===== config.mk =====
export PLATFORM = ihp-sg13g2
export DESIGN_NAME = lfsr_encrypt_engine
export DESIGN_NICKNAME = d
export VERILOG_FILES = /design/src/rtl/lfsr_cipher_pkg.sv /design/src/rtl/lfsr7_step.sv /design/src/rtl/lfsr_encrypt_engine.sv
export SDC_FILE = /design/constraint.sdc
export NUM_CORES = 1
export LEC_CHECK = 0
export BUFFER_PORTS_ARGS = -buffer_cell sg13g2_buf_4
export CAP_MARGIN = 20
export CORE_UTILIZATION = 43
export CTS_CLUSTER_DIAMETER = 30
export DETAILED_ROUTE_END_ITERATION = 6
export PLACE_DENSITY = 0.7
export SLEW_MARGIN = 40
export SYNTH_ARGS = -nofsm -noshare
export SYNTH_HDL_FRONTEND = slang
export SYNTH_HIERARCHICAL = 1
export SYNTH_SLANG_ARGS = --single-unit
export TNS_END_PERCENT = 10

===== constraint.sdc =====
create_clock -name Clk -period 2.02 [get_ports Clk]
set_clock_uncertainty 0.15 [all_clocks]
set_input_delay 0.303 -clock Clk [delete_from_list [all_inputs] [get_ports Clk]]
set_output_delay 0.303 -clock Clk [all_outputs]
set_load 0.02 [all_outputs]

===== src/rtl/lfsr_cipher_pkg.sv =====
// Shared constants, tap table, FSM state type and byte helpers for the LFSR message cipher.
package lfsr_cipher_pkg;

    localparam int FRAME_LEN = 64;
    localparam int MAX_MSG   = 49;
    localparam int PRE_MIN   = 10;
    localparam int PRE_MAX   = 15;

    localparam logic [7:0] PAD_CHAR     = 8'h20;
    localparam logic [6:0] SEED_DEFAULT = 7'h01;

    localparam logic [6:0] TAPS [9] = '{7'h60, 7'h48, 7'h78, 7'h72, 7'h6A,
                                        7'h69, 7'h5C, 7'h7E, 7'h7B};

    typedef enum logic [2:0] {IDLE, PRE, BODY, POST, DONE} enc_state_t;

    // Bit 7 of the source character is dropped; bit 7 of the result is even parity of the cipher.
    function automatic logic [7:0] cipher_byte(input logic [7:0] pad, input logic [6:0] lfsr);
        logic [6:0] c;
        c = pad[6:0] ^ lfsr;
        return {^c, c};
    endfunction

    // The 4-bit field cannot exceed PRE_MAX, so only the lower bound needs clamping.
    function automatic logic [3:0] clamp_pre(input logic [3:0] v);
        return (v < 4'(PRE_MIN)) ? 4'(PRE_MIN) : v;
    endfunction

    function automatic logic [5:0] clamp_len(input logic [5:0] v);
        return (v > 6'(MAX_MSG)) ? 6'(MAX_MSG) : v;
    endfunction

endpackage


===== src/rtl/lfsr7_step.sv =====
// One combinational step of the 7-bit Fibonacci LFSR; used by both encrypt and decrypt sides.
module lfsr7_step (
    input  logic [6:0] i_state,
    input  logic [6:0] i_taps,
    output logic [6:0] o_next
);

    assign o_next = {i_state[5:0], ^(i_state & i_taps)};

endmodule


===== src/rtl/lfsr_encrypt_engine.sv =====
// LFSR frame encryptor: 64-byte frame of space pre-pad, plaintext body and space post-pad.
// Optional build macro ERR_INJECT_EN adds inj_mask, XORed into bytes 24..63 after parity.
module lfsr_encrypt_engine
    import lfsr_cipher_pkg::*;
(
    input  logic       Clk,
    input  logic       Reset,
    input  logic       start,
    input  logic [6:0] cfg_taps,
    input  logic [6:0] cfg_seed,
    input  logic [3:0] cfg_pre_len,
    input  logic [5:0] cfg_msg_len,
    input  logic [7:0] in_data,
    input  logic       in_valid,
    output logic       in_ready,
    output logic [7:0] out_data,
    output logic       out_valid,
    input  logic       out_ready,
    output logic       busy,
    output logic       done
`ifdef ERR_INJECT_EN
    ,
    input  logic [7:0] inj_mask
`endif
);

    enc_state_t r_state;
    enc_state_t w_state_nxt;
    logic [5:0] r_idx;
    logic [5:0] r_body_cnt;
    logic [6:0] r_lfsr;
    logic [6:0] r_taps;
    logic [3:0] r_pre;
    logic [5:0] r_len;
    logic [7:0] r_out_data;
    logic       r_out_valid;
    logic       r_done;

    logic       w_adv;
    logic       w_start;
    logic       w_in_fire;
    logic       w_load;
    logic [5:0] w_idx;
    logic [6:0] w_idx_nxt;
    logic [5:0] w_body_nxt;
    logic [6:0] w_cur_lfsr;
    logic [6:0] w_cur_taps;
    logic [6:0] w_lfsr_nxt;
    logic [7:0] w_pad;
    logic [7:0] w_byte;
    logic [7:0] w_out_byte;

    assign w_adv     = !r_out_valid || out_ready;
    assign w_start   = (r_state == IDLE) && start && !r_done;
    assign in_ready  = (r_state == BODY) && w_adv;
    assign w_in_fire = in_ready && in_valid;
    assign w_load    = w_start || w_in_fire ||
                       (w_adv && ((r_state == PRE) || (r_state == POST)));

    // Byte 0 is produced straight from the cfg inputs so out_valid rises the cycle after start.
    assign w_idx      = (r_state == IDLE) ? 6'd0 : r_idx;
    assign w_idx_nxt  = {1'b0, w_idx} + 7'd1;
    assign w_body_nxt = r_body_cnt + 6'd1;
    assign w_cur_lfsr = (r_state != IDLE) ? r_lfsr :
                        (cfg_seed == 7'd0) ? SEED_DEFAULT : cfg_seed;
    assign w_cur_taps = (r_state == IDLE) ? cfg_taps : r_taps;

    lfsr7_step u_step (
        .i_state (w_cur_lfsr),
        .i_taps  (w_cur_taps),
        .o_next  (w_lfsr_nxt)
    );

    assign w_pad  = (r_state == BODY) ? in_data : PAD_CHAR;
    assign w_byte = cipher_byte(w_pad, w_cur_lfsr);

`ifdef ERR_INJECT_EN
    assign w_out_byte = (w_idx >= 6'd24) ? (w_byte ^ inj_mask) : w_byte;
`else
    assign w_out_byte = w_byte;
`endif

    always_comb begin
        w_state_nxt = r_state;
        case (r_state)
            IDLE: if (w_start) w_state_nxt = PRE;
            PRE: begin
                if (w_adv && (w_idx_nxt == {3'd0, r_pre}))
                    w_state_nxt = (r_len == 6'd0) ? POST : BODY;
            end
            BODY: begin
                if (w_in_fire && (w_body_nxt == r_len))
                    w_state_nxt = (w_idx_nxt == 7'(FRAME_LEN)) ? DONE : POST;
            end
            POST: if (w_adv && (w_idx_nxt == 7'(FRAME_LEN))) w_state_nxt = DONE;
            DONE: if (r_out_valid && out_ready) w_state_nxt = IDLE;
            default: w_state_nxt = IDLE;
        endcase
    end

    always_ff @(posedge Clk or negedge Reset) begin
        if (!Reset) begin
            r_state     <= IDLE;
            r_idx       <= 6'd0;
            r_body_cnt  <= 6'd0;
            r_out_data  <= 8'd0;
            r_out_valid <= 1'b0;
            r_done      <= 1'b0;
        end else begin
            r_state <= w_state_nxt;
            r_done  <= (r_state == DONE) && r_out_valid && out_ready;
            if (w_load) begin
                r_out_data  <= w_out_byte;
                r_out_valid <= 1'b1;
                r_idx       <= w_idx_nxt[5:0];
            end else if (w_adv) begin
                r_out_valid <= 1'b0;
            end
            if (w_start)
                r_body_cnt <= 6'd0;
            else if (w_in_fire)
                r_body_cnt <= w_body_nxt;
        end
    end

    // Config and LFSR state are only consulted while busy, so they need no reset.
    always_ff @(posedge Clk) begin
        if (w_start) begin
            r_taps <= cfg_taps;
            r_pre  <= clamp_pre(cfg_pre_len);
            r_len  <= clamp_len(cfg_msg_len);
        end
        if (w_load)
            r_lfsr <= w_lfsr_nxt;
    end

    assign out_data  = r_out_data;
    assign out_valid = r_out_valid;
    assign busy      = (r_state != IDLE);
    assign done      = r_done;

endmodule


==> results of run 1 <==
==> through the flow <==
stage	total power [uW]	hold slack (ns)	worst slack, ns
detailed placement	1380	0.140	0.239
floorplan	1330	0.121	0.173
finish	1760	0.0834	0.214
global placement	1380	0.140	0.283
global route	1820	0.0687	0.0866
CTS	1770	0.0732	0.221
==> sequential cells by signal, indices dropped and copies added (netlist names) <==
name,cells
r_lfsr,7
out_data,8
r_len,6
r_taps,7
r_idx,6
r_state,3
done,1
out_valid,1
r_pre,4
r_body_cnt,6
==> metal layers <==
layer | GRT usage [%] | up-vias
Metal1 | - | 1325
Metal2 | 15.8 | 1045
Metal3 | 10.2 | 33
Metal4 | 0 | 0
Metal5 | 0 | -
==> area by class of cell <==
type                       count  area share (%)
timing repair buffer          65            12.8
inverter                       9           0.769
clock buffer                   9            2.05
clock inverter                 7           0.598
multi-input combinational    251            43.4
sequential                    49            37.7
tie                           24            2.73
==> power breakdown <==
| part | internal, uW | switching (uW) |
|---|---|---|
| sequential | 1290 | 0 |
| combinational | 36.7 | 27.6 |
| clock | 175 | 225 |
| total | 1510 | 252 |
==> cells in the final DEF, fill, tap and decap left out <==
cell and count:
nor2b_2 1, mux2_1 38, buf_4 56, tiehi 24
o21ai_1 34, and2_1 5, nor2_2 1, buf_2 2
and4_1 2, or3_1 1, nand3b_1 1, dfrbpq_1 49
or2_1 2, nand2_1 28, or4_1 1, xnor2_1 14
a221oi_1 2, nor4_1 5, a22oi_1 9, a21o_1 5
xor2_1 7, inv_1 16, nand2_2 6, a21oi_1 21
buf_1 16, nand4_1 3, nor3_1 6, nor2b_1 18
nand2b_1 12, nor2_1 20, nand3_1 6, and3_1 2
nor3_2 1
==> final timing paths <==
check | slack, ns | cells past startpoint | startpoint | to
worst max-delay path | 0.21 | 8 | r_state[1]$_DFFE_PN0P_ | r_state[0]$_DFFE_PN0P_
worst min-delay path | 0.08 | 3 | cfg_msg_len[3] | r_len[3]$_SDFFCE_PN0P_
worst max register to register | 0.21 | 8 | r_state[1]$_DFFE_PN0P_ | r_state[0]$_DFFE_PN0P_
worst min register to register | 0.15 | 2 | r_pre[3]$_SDFFCE_PN1P_ | r_pre[3]$_SDFFCE_PN1P_
max in group asynchronous | 1.25 | 2 | Reset | r_idx[3]$_DFFE_PN0P_
min in group asynchronous | 0.14 | 1 | Reset | r_state[0]$_DFFE_PN0P_
==> Yosys cell counts <==
cell type	number	area [sq um]
and3_1	2	25.4
dfrbpq_1	49	2400
nor2_1	20	145
nor3_1	6	54.4
and4_1	2	29.0
a21o_1	5	63.5
mux2_1	38	689
inv_1	9	49.0
xnor2_1	14	203
nand3b_1	1	12.7
nor2b_1	18	163
xor2_1	7	102
tiehi	1	7.26
nand2_1	28	203
buf_1	12	87.1
nor4_1	5	54.4
a21oi_1	21	191
buf_8	1	23.6
buf_2	4	36.3
a221oi_1	2	29.0
nor3_2	1	16.3
nand2_2	6	65.3
nand2b_1	12	109
and2_1	5	45.4
nor2_2	1	10.9
a22oi_1	9	97.6
nor2b_2	1	12.7
o21ai_1	34	308
or4_1	1	14.5
nand4_1	3	32.7
nand3_1	6	54.4
or2_1	2	18.1
buf_4	1	14.5
or3_1	1	12.7
==> worst max-delay path, cell delays in order, from the launching register on <==
cell and delay [ns]:
dfrbpq_1 0.24, nor3_2 0.28, buf_1 0.22, inv_1 0.12, and3_1 0.11, or3_1 0.15, o21ai_1 0.12, nor2b_1 0.14
mux2_1 0.17
==> cells by family (layout without fill, tap and decap cells) <==
kind of cell	count (synthesis)	count (layout)	synth area share [%]
other	1	24	0.135
muxes	38	38	12.8
DFF	49	49	44.6
AOI/OAI and AO/OA	71	71	12.8
and+or+nand+nor	121	121	20.1
buffers and inverters	27	90	3.91
xor gates and xnor gates	21	21	5.66
==> results_tabular.tex, run 1 <==
\begin{tabular}{lr}
\hline
Metric & Value \\
\hline
\multicolumn{2}{l}{\textbf{Drt}} \\
Metal4 wire length & approximately 130 um \\
DR iter-0 viols & 93 \\
Via count & 2403 \\
DRT Wirelength & approximately 9400 um \\
Via-per-instance ratio & slightly below 6 \\
Metal2 routed wirelength after detailed routing & 4930 um \\
Average wire per standard cell & 22.8 um \\
Number of design rule violations left after detail routing & 0 \\
Detailed Routing Iterations Pass 1 & 4 \\
Max Used Layer & Metal4 \\
Number of nets with antenna violations after routing & 0 \\
Metal3 Wirelength & around 4400 um \\
\multicolumn{2}{l}{\textbf{Timing}} \\
Max Slew Vio Count & 0 \\
Minimum clock period after layout & $\sim$1.8 ns \\
Tightest Pin Transition & about 0.28 ns \\
Max-fanout violation count & 0 \\
Setup repair after global routing missed its margin & false \\
Number of hold violations in the final report & 0 \\
Final-report setup violation count & 0 \\
Max frequency & 554 MHz \\
Final Cycle Share & about nine tenths \\
Relative max-transition margin & 88.7\% \\
Setup total negative slack & 0 ns \\
\multicolumn{2}{l}{\textbf{Setup path}} \\
Largest driver fanout on the critical path & 8 \\
Required time reported for the critical path endpoint & $\sim$2.0 ns \\
Category of the critical setup timing path & reg2reg \\
Endpoint class of the critical path & flip-flop \\
Data arrival time of the critical path & roughly 1.8 ns \\
Setup crit start kind & flip-flop \\
\multicolumn{2}{l}{\textbf{Clock tree}} \\
Clock Tree Root & buf\_4 \\
Setup Fix Bufs, Post-CTS & 0 \\
Clock tree buffer depth & 2 \\
Post-CTS resize count & 0 \\
H-tree levels & 3 \\
Clock transition at path regs & about 0.05 ns \\
Clock Sinks & roughly 50 \\
Worst skew pair latency & around 0.24 ns \\
TritonCTS clock tree & done \\
Cts hold-fix bufs & 0 \\
Total clock buffers created by CTS & 9 \\
\multicolumn{2}{l}{\textbf{Placement}} \\
IO buf count & 47 \\
Half-perimeter wire length after placement & roughly 7500 um \\
Placed standard-cell area & just over 6000 sq um \\
Total instance count after detailed placement & 398 \\
Final estimated routing congestion in global placement & roughly 0.49 \\
\multicolumn{2}{l}{\textbf{Final layout}} \\
Number of nets in the finished design & 446 \\
Number of antenna diodes & 0 \\
Area added between synthesis and finish & 18.4\% \\
FF/Latch Area & between 2000 and 2500 sq um \\
Combined area of the multi-input logic cells & $\sim$2800 sq um \\
Area of all placed cells without fillers & 6370 sq um \\
Core occupancy in the finished layout & a little over half \\
FILL cells & about 710 \\
Share of cells above drive strength 1 & between 15 and 20\% \\
Layout Cells excl Fill & between 400 and 500 \\
\multicolumn{2}{l}{\textbf{Logic synthesis}} \\
Number of cells produced by synthesis & 328 \\
Number of synthesis warnings & 4 \\
Sequential-to-total area share from yosys stat & 44.6\% \\
Count of state elements after synthesis & approximately 50 \\
Syn Std Cell Area & roughly 5400 sq um \\
Synthesized area per cell & between 15 and 20 sq um \\
Synth cell types & 34 \\
\multicolumn{2}{l}{\textbf{Global route}} \\
Global-route wire length before repair & 15600 um \\
Via count of the first global-routing pass & roughly 2.5k \\
Maximum number of pins on one net before global-route repair & 9 \\
Number of antenna violations at the first check in global routing & 0 \\
Overall Global Routing Usage & under 10\% \\
Grt ovf & 0 \\
\multicolumn{2}{l}{\textbf{Job}} \\
Maximum Capacitance Violations & 0 \\
\multicolumn{2}{l}{\textbf{Floorplanning}} \\
FP Rows & 29 \\
Die extent in x & between 100 and 150 um \\
Die Y-Extent & 147 um \\
Starting density of the core & 44.1\% \\
Placeable Area & roughly 12000 sq um \\
IO Pins & between 40 and 50 \\
Total Die Area & 21600 sq um \\
Tap cell instance count & 0 \\
\multicolumn{2}{l}{\textbf{Power}} \\
Static power due to leakage & between 0.3 and 0.4 uW \\
Power density over the cells & between 200 and 300 nW/um\^{}2 \\
Largest vdd supply drop & about 2.6 mV \\
\multicolumn{2}{l}{\textbf{Hold path}} \\
Worst min path class & in2reg \\
\multicolumn{2}{l}{\textbf{Run status}} \\
Run status & finished clean \\
\hline
\end{tabular}
No activity file was read; power rests on OpenSTA's default activity.
==> run 2: changes to the inputs <==
- CORE_ASPECT_RATIO: unset -> 0.7
==> run 2 against run 1 <==
Non-clock buffer count unchanged. Register-to-register slack improved by 0.09 ns. Total power decreased by 0.45%. Critical path type unchanged. Combinational power decreased by 1%. Fmax increased by 5.0%. Cell count unchanged. Clock-buffer cell count unchanged. Worst hold slack improved by 0.0049 ns. Critical path depth decreased by 2. Utilization increased by 0.45 points. Largest power group unchanged. First-iteration DRC count increased by 90%.
==> results_tabular.tex, run 2 (synthesis results as in run 1) <==
\begin{tabular}{lr}
\hline
Metric & Value \\
\hline
\multicolumn{2}{l}{\textbf{Run status}} \\
Run status & finished clean \\
\multicolumn{2}{l}{\textbf{Setup path}} \\
Largest driver fanout on the critical path & 8 \\
Cell at the slowest stage of the critical path & dfrbpq\_1 \\
Category of the critical setup timing path & reg2reg \\
Endpoint class of the critical path & flip-flop \\
Setup crit start kind & flip-flop \\
Combined buffer and inverter count along the critical path & 1 \\
CP peak stage delay & 0.27 ns \\
Cells along the critical path & nor2b\_1 > nand4\_1 > and2\_1 > nand2b\_1 > buf\_2 > mux2\_1 \\
Data arrival time of the critical path & between 1.5 and 2 ns \\
Gate family responsible for the most delay along the worst path & simple AND/OR/NAND/NOR gates \\
Required time reported for the critical path endpoint & roughly 2.0 ns \\
\multicolumn{2}{l}{\textbf{Timing}} \\
Final Cycle Share & around 85\% \\
Relative max-transition margin & just under 90\% \\
Minimum clock period after layout & between 1.5 and 2 ns \\
Final-report setup violation count & 0 \\
Setup repair after global routing missed its margin & false \\
Tightest Pin Transition & approximately 0.29 ns \\
Max-fanout violation count & 0 \\
Setup total negative slack & 0 ns \\
Number of hold violations in the final report & 0 \\
Max frequency & slightly below 600 MHz \\
Max Slew Vio Count & 0 \\
\multicolumn{2}{l}{\textbf{Clock tree}} \\
Clock transition at path regs & around 0.05 ns \\
Worst skew pair latency & 0.23 ns \\
Clock tree buffer depth & 2 \\
Post-CTS resize count & 0 \\
Setup Fix Bufs, Post-CTS & 0 \\
TritonCTS clock tree & done \\
Clock Tree Root & buf\_4 \\
Cts hold-fix bufs & 0 \\
Clock Sinks & 49 \\
H-tree levels & 3 \\
Total clock buffers created by CTS & 9 \\
\multicolumn{2}{l}{\textbf{Floorplanning}} \\
Placeable Area & between 10000 and 15000 sq um \\
IO Pins & a little under 50 \\
Die Y-Extent & between 100 and 150 um \\
Total Die Area & about 22000 sq um \\
Starting density of the core & about 44\% \\
Die extent in x & 169 um \\
FP Rows & 24 \\
Tap cell instance count & 0 \\
\multicolumn{2}{l}{\textbf{Global route}} \\
Number of antenna violations at the first check in global routing & 0 \\
Metal3 usage in global routing & 10.9\% \\
Grt ovf & 0 \\
Metal2 Usage GRT & $\sim$15\% \\
Most used routing layer in global routing & Metal2 \\
Via count of the first global-routing pass & $\sim$2.5k \\
GR Metal4 Demand/Resource & 0\% \\
Overall Global Routing Usage & between 6 and 7\% \\
Global-route wire length before repair & between 15000 and 20000 um \\
Maximum number of pins on one net before global-route repair & 9 \\
\multicolumn{2}{l}{\textbf{Hold path}} \\
Worst min path class & in2reg \\
\multicolumn{2}{l}{\textbf{Final layout}} \\
Area of all placed cells without fillers & 6370 sq um \\
Share of cells above drive strength 1 & between 15 and 20\% \\
Core occupancy in the finished layout & a little over half \\
Number of antenna diodes & 0 \\
Area added between synthesis and finish & 18.4\% \\
Most frequent cells in the layout & 56 x buf\_4, 49 x dfrbpq\_1, 38 x mux2\_1 \\
Flip-flop count of the largest register after layout & 8 \\
Commonest non-fill, non-tap cell in the layout & buf\_4 \\
Number of nets in the finished design & about 450 \\
\multicolumn{2}{l}{\textbf{Drt}} \\
Via-per-instance ratio & 5.66 \\
Average wire per standard cell & $\sim$23 um \\
DR iter-0 viols & roughly 180 \\
Number of design rule violations left after detail routing & 0 \\
Via count & approximately 2.3k \\
DRT Wirelength & about 9500 um \\
Detailed Routing Iterations Pass 1 & 4 \\
Number of nets with antenna violations after routing & 0 \\
\multicolumn{2}{l}{\textbf{Power}} \\
P\_int & $\sim$1500 uW \\
Fraction of power consumed by the clock network & approximately 22\% \\
Comb pwr share & roughly 3.6\% \\
Share of total power consumed by net switching & between 10 and 15\% \\
Static power due to leakage & around 0.39 uW \\
Largest vdd supply drop & between 1.5 and 2 mV \\
Relative contribution of sequential cells to total power & approximately three quarters \\
Switching power & approximately 240 uW \\
Power density over the cells & between 200 and 300 nW/um\^{}2 \\
\multicolumn{2}{l}{\textbf{Placement}} \\
Placed standard-cell area & about 6200 sq um \\
Final estimated routing congestion in global placement & roughly 0.49 \\
IO buf count & 47 \\
Half-perimeter wire length after placement & $\sim$7700 um \\
\multicolumn{2}{l}{\textbf{Job}} \\
Maximum Capacitance Violations & 0 \\
\hline
\end{tabular}
-- run 2: cell types whose count changed in the layout (fill, tap and decap cells not counted) --
cell | before | now
buf_2 | 2 | 3
buf_1 | 16 | 15
-- run 2: layout make-up --
class / count / area [sq um]
fill: 679 / 5730
clock inverter: 7 / 38.1
timing repair buffer: 65 / 818
multi-input combinational: 251 / 2760
clock buffer: 9 / 131
sequential: 49 / 2400
tie: 24 / 174
inverter: 9 / 49.0
-- run 2: layer usage --
| metal | up-vias | wire [um] |
|---|---|---|
| Metal5 | - | 0 |
| Metal4 | 0 | 62 |
| Metal3 | 16 | 4580 |
| Metal2 | 1016 | 4880 |
| Metal1 | 1310 | - |
-- run 2: final timing paths --
| kind | start | endpoint | slack, ns | cells past startpoint |
|---|---|---|---|---|
| worst max-delay path | r_state[1]$_DFFE_PN0P_ | r_lfsr[6]$_DFFE_PP_ | 0.30 | 6 |
| worst min-delay path | cfg_msg_len[2] | r_len[2]$_SDFFCE_PN0P_ | 0.09 | 3 |
| worst max register to register | r_state[1]$_DFFE_PN0P_ | r_lfsr[6]$_DFFE_PP_ | 0.30 | 6 |
| worst min register to register | r_pre[3]$_SDFFCE_PN1P_ | r_pre[3]$_SDFFCE_PN1P_ | 0.15 | 2 |
| max in group asynchronous | Reset | out_data[4]$_DFFE_PN0P_ | 1.15 | 3 |
| min in group asynchronous | Reset | r_state[2]$_DFFE_PN0P_ | 0.14 | 1 |
-- run 2: worst reg2reg max path: stages, from the launching register on --
cell      delay [ns]
dfrbpq_1        0.27
nor2b_1         0.21
nand4_1         0.20
and2_1          0.19
nand2b_1        0.19
buf_2           0.21
mux2_1          0.19
-- run 2: power by group through the flow --
stage               Combinational, uW  Sequential [uW]  Clock [uW]
finish                           63.7             1290         392
global route                     69.9             1290         446
CTS                              63.7             1290         407
detailed placement               63.4             1310           0
global placement                 63.3             1310           0
floorplan                        11.6             1310           0
-- run 2: metrics by stage --
stage / worst slack [ns] / cells / total power (uW) / hold slack (ns)
floorplan: 0.173 / 351 / 1330 / 0.121
CTS: 0.287 / 414 / 1760 / 0.0783
finish: 0.300 / 414 / 1750 / 0.0883
global route: 0.168 / 414 / 1810 / 0.0659
detailed placement: 0.317 / 398 / 1380 / 0.142
global placement: 0.337 / 398 / 1380 / 0.139
==> run 3: changes to the inputs <==
- SYNTH_HIERARCHICAL: 1 -> unset
==> run 3 against run 2 <==
Cell count grew 0.24%. Fmax shrank 2.2%. Setup slack lost 0.039 ns. Utilization is essentially flat. Via count grew 3.0%. Largest cell class unchanged.
==> results_tabular.tex, run 3 <==
\begin{tabular}{lr}
\hline
Metric & Value \\
\hline
\multicolumn{2}{l}{\textbf{Clock tree}} \\
Clock Tree Root & buf\_4 \\
Clock tree buffer depth & 2 \\
H-tree levels & 3 \\
TritonCTS clock tree & done \\
Post-CTS resize count & 0 \\
Clock transition at path regs & $\sim$0.050 ns \\
Cts hold-fix bufs & 0 \\
Clock Sinks & 49 \\
Setup Fix Bufs, Post-CTS & 0 \\
Total clock buffers created by CTS & 9 \\
Worst skew pair latency & 0.23 ns \\
\multicolumn{2}{l}{\textbf{Drt}} \\
Number of design rule violations left after detail routing & 0 \\
DRT Wirelength & just under 10000 um \\
Via count & $\sim$2.4k \\
Via-per-instance ratio & between 5 and 6 \\
Number of nets with antenna violations after routing & 0 \\
DR iter-0 viols & roughly 110 \\
Detailed Routing Iterations Pass 1 & 4 \\
Average wire per standard cell & $\sim$23 um \\
\multicolumn{2}{l}{\textbf{Setup path}} \\
Endpoint class of the critical path & output pin \\
Setup crit start kind & flip-flop \\
Category of the critical setup timing path & reg2out \\
Data arrival time of the critical path & between 1 and 1.5 ns \\
Largest driver fanout on the critical path & 8 \\
Required time reported for the critical path endpoint & 1.57 ns \\
\multicolumn{2}{l}{\textbf{Placement}} \\
Half-perimeter wire length after placement & around 7900 um \\
Final estimated routing congestion in global placement & between 0.4 and 0.5 \\
Setup Slack @ Placement & $\sim$0.33 ns \\
IO buf count & 47 \\
\multicolumn{2}{l}{\textbf{Logic synthesis}} \\
Sequential-to-total area share from yosys stat & 45.5\% \\
Commonest cells in the netlist & 49 x dfrbpq\_1, 45 x nand2\_1, 32 x o21ai\_1, 30 x mux2\_1, 22 x nor2\_1 \\
Syn Std Cell Area & 5270 sq um \\
Synthesized area per cell & around 16 sq um \\
Main flop type after synthesis & dfrbpq\_1 \\
Synth cell types & 35 \\
Synth area leader & dfrbpq\_1 \\
Top-count cell post-synth & dfrbpq\_1 \\
Number of synthesis warnings & 1 \\
Count of state elements after synthesis & 49 \\
Area share of the largest cell type after synthesis & 45.5\% \\
Top cells by area in the synthesized netlist & dfrbpq\_1 46\%, mux2\_1 10\%, nand2\_1 6.2\% \\
Number of cells produced by synthesis & 321 \\
\multicolumn{2}{l}{\textbf{Timing}} \\
Max frequency & about 570 MHz \\
Fin Hold WS & $\sim$0.091 ns \\
Number of hold violations in the final report & 0 \\
Final-report setup violation count & 0 \\
Final Cycle Share & between 80\% and 90\% \\
Relative max-transition margin & 90.6\% \\
Setup total negative slack & 0 ns \\
Minimum clock period after layout & 1.76 ns \\
Max-fanout violation count & 0 \\
Max Slew Vio Count & 0 \\
Tightest Pin Transition & 0.234 ns \\
Setup repair after global routing missed its margin & false \\
Least setup slack across all paths after layout & around 0.26 ns \\
\multicolumn{2}{l}{\textbf{Final layout}} \\
Most frequent cells in the layout & 57 x buf\_4, 49 x dfrbpq\_1, 45 x nand2\_1 \\
Number of nets in the finished design & roughly 450 \\
Commonest non-fill, non-tap cell in the layout & buf\_4 \\
Flip-flop count of the largest register after layout & 8 \\
Number of antenna diodes & 0 \\
FILL cells & roughly 680 \\
Area added between synthesis and finish & 19.6\% \\
Share of cells above drive strength 1 & roughly 15\% \\
Core occupancy in the finished layout & a little over half \\
\multicolumn{2}{l}{\textbf{Floorplanning}} \\
Die extent in x & 167 um \\
Tap cell instance count & 0 \\
Starting density of the core & between 40 and 50\% \\
IO Pins & slightly below 50 \\
Die Y-Extent & 128 um \\
FP Rows & 24 \\
Total Die Area & approximately 21000 sq um \\
Placeable Area & 12000 sq um \\
\multicolumn{2}{l}{\textbf{Power}} \\
Largest vdd supply drop & around 18 mV \\
Power density over the cells & $\sim$720 nW/um\^{}2 \\
P\_int & slightly above 3000 uW \\
Share of total power consumed by net switching & between 30\% and 40\% \\
Overall power of the completed layout & around 4500 uW \\
Switching power & 1440 uW \\
Comb pwr share & 43.6\% \\
Fraction of power consumed by the clock network & under 10\% \\
Relative contribution of sequential cells to total power & 47.6\% \\
Static power due to leakage & slightly below 0.4 uW \\
\multicolumn{2}{l}{\textbf{Global route}} \\
Number of antenna violations at the first check in global routing & 0 \\
Maximum number of pins on one net before global-route repair & 9 \\
Via count of the first global-routing pass & 2573 \\
Global-route wire length before repair & roughly 16000 um \\
Overall Global Routing Usage & about 6.6\% \\
Grt ovf & 0 \\
\multicolumn{2}{l}{\textbf{Job}} \\
Maximum Capacitance Violations & 0 \\
\multicolumn{2}{l}{\textbf{Run status}} \\
Run status & finished clean \\
\multicolumn{2}{l}{\textbf{Hold path}} \\
Worst min path class & in2reg \\
\hline
\end{tabular}
run 3: cell count changes in the layout (fill, tap and decap cells not counted), sizes merged, moves of 3 or more:
cell / previous run / this run
nand2b: 12 / 6
nand2: 34 / 45
nor2b: 19 / 6
a22oi: 9 / 4
and2: 5 / 8
mux2: 38 / 30
xnor2: 14 / 20
nand3: 6 / 15
run 3: critical path: stages, from the launching register on:
cell,delay [ns]
dfrbpq_1,0.28
nor2b_2,0.18
buf_1,0.15
and2_1,0.21
and2_1,0.14
buf_4,0.11
run 3: final cells by class:
| cell class | count | area, sq um | area share [%] |
|---|---|---|---|
| Timing Repair Buffer | 66 | 827 | 13.1 |
| Multi-Input combinational cell | 249 | 2670 | 42.3 |
| Clock buffer | 9 | 131 | 2.07 |
| Inverter | 11 | 65.3 | 1.04 |
| Sequential cell | 49 | 2400 | 38.1 |
| Clock inverter | 7 | 38.1 | 0.604 |
| Tie cell | 24 | 174 | 2.76 |
run 3: path summary, 6_finish.rpt:
check	startpoint	to	slack, ns	cells past startpoint
setup / recovery	r_state[1]$_DFFE_PN0P_	in_ready	0.26	5
hold / removal	cfg_msg_len[2]	r_len[2]$_SDFFCE_PN0P_	0.09	3
setup reg to reg	r_state[2]$_DFFE_PN0P_	r_state[1]$_DFFE_PN0P_	0.29	9
hold reg to reg	out_data[5]$_DFFE_PN0P_	out_data[5]$_DFFE_PN0P_	0.14	2
max in group asynchronous	Reset	r_body_cnt[3]$_DFFE_PN0P_	1.30	2
min in group asynchronous	Reset	r_state[1]$_DFFE_PN0P_	0.14	1
run 3: power by group through the flow:
stage | Sequential (uW) | Clock (uW) | Combinational (uW)
6_report | 2150 | 395 | 1970
5_1_grt | 2200 | 452 | 2190
4_1_cts | 2160 | 413 | 1980
3_5_place_dp | 2170 | 0 | 1970
3_3_place_gp | 2170 | 0 | 1920
2_1_floorplan | 2120 | 0 | 1510
run 3: layer usage:
metal	vias to the layer above	track usage [%]	wire, um
Metal4	2	0	199
Metal2	1062	15.5	4760
Metal5	-	0	27
Metal1	1306	-	-
Metal3	43	11.4	4730
run 3: per-stage QoR:
step | cells | area (sq um)
final | 415 | 6310
after global routing | 415 | 6310
after CTS | 415 | 6310
after detailed placement | 399 | 6140
after global placement | 399 | 6140
after floorplan | 344 | 5440
run 3: logic make-up (layout without fill, tap and decap cells):
kind of cell	count (synthesis)	count (layout)	share of synthesized area [%]
DFF	49	49	45.5
AOI/OAI and AO/OA	65	65	12.0
muxes	30	30	10.3
buffers and inverters	22	93	3.68
xor gates and xnor gates	28	28	7.71
and+or+nand+nor	126	126	20.6
other	1	24	0.138
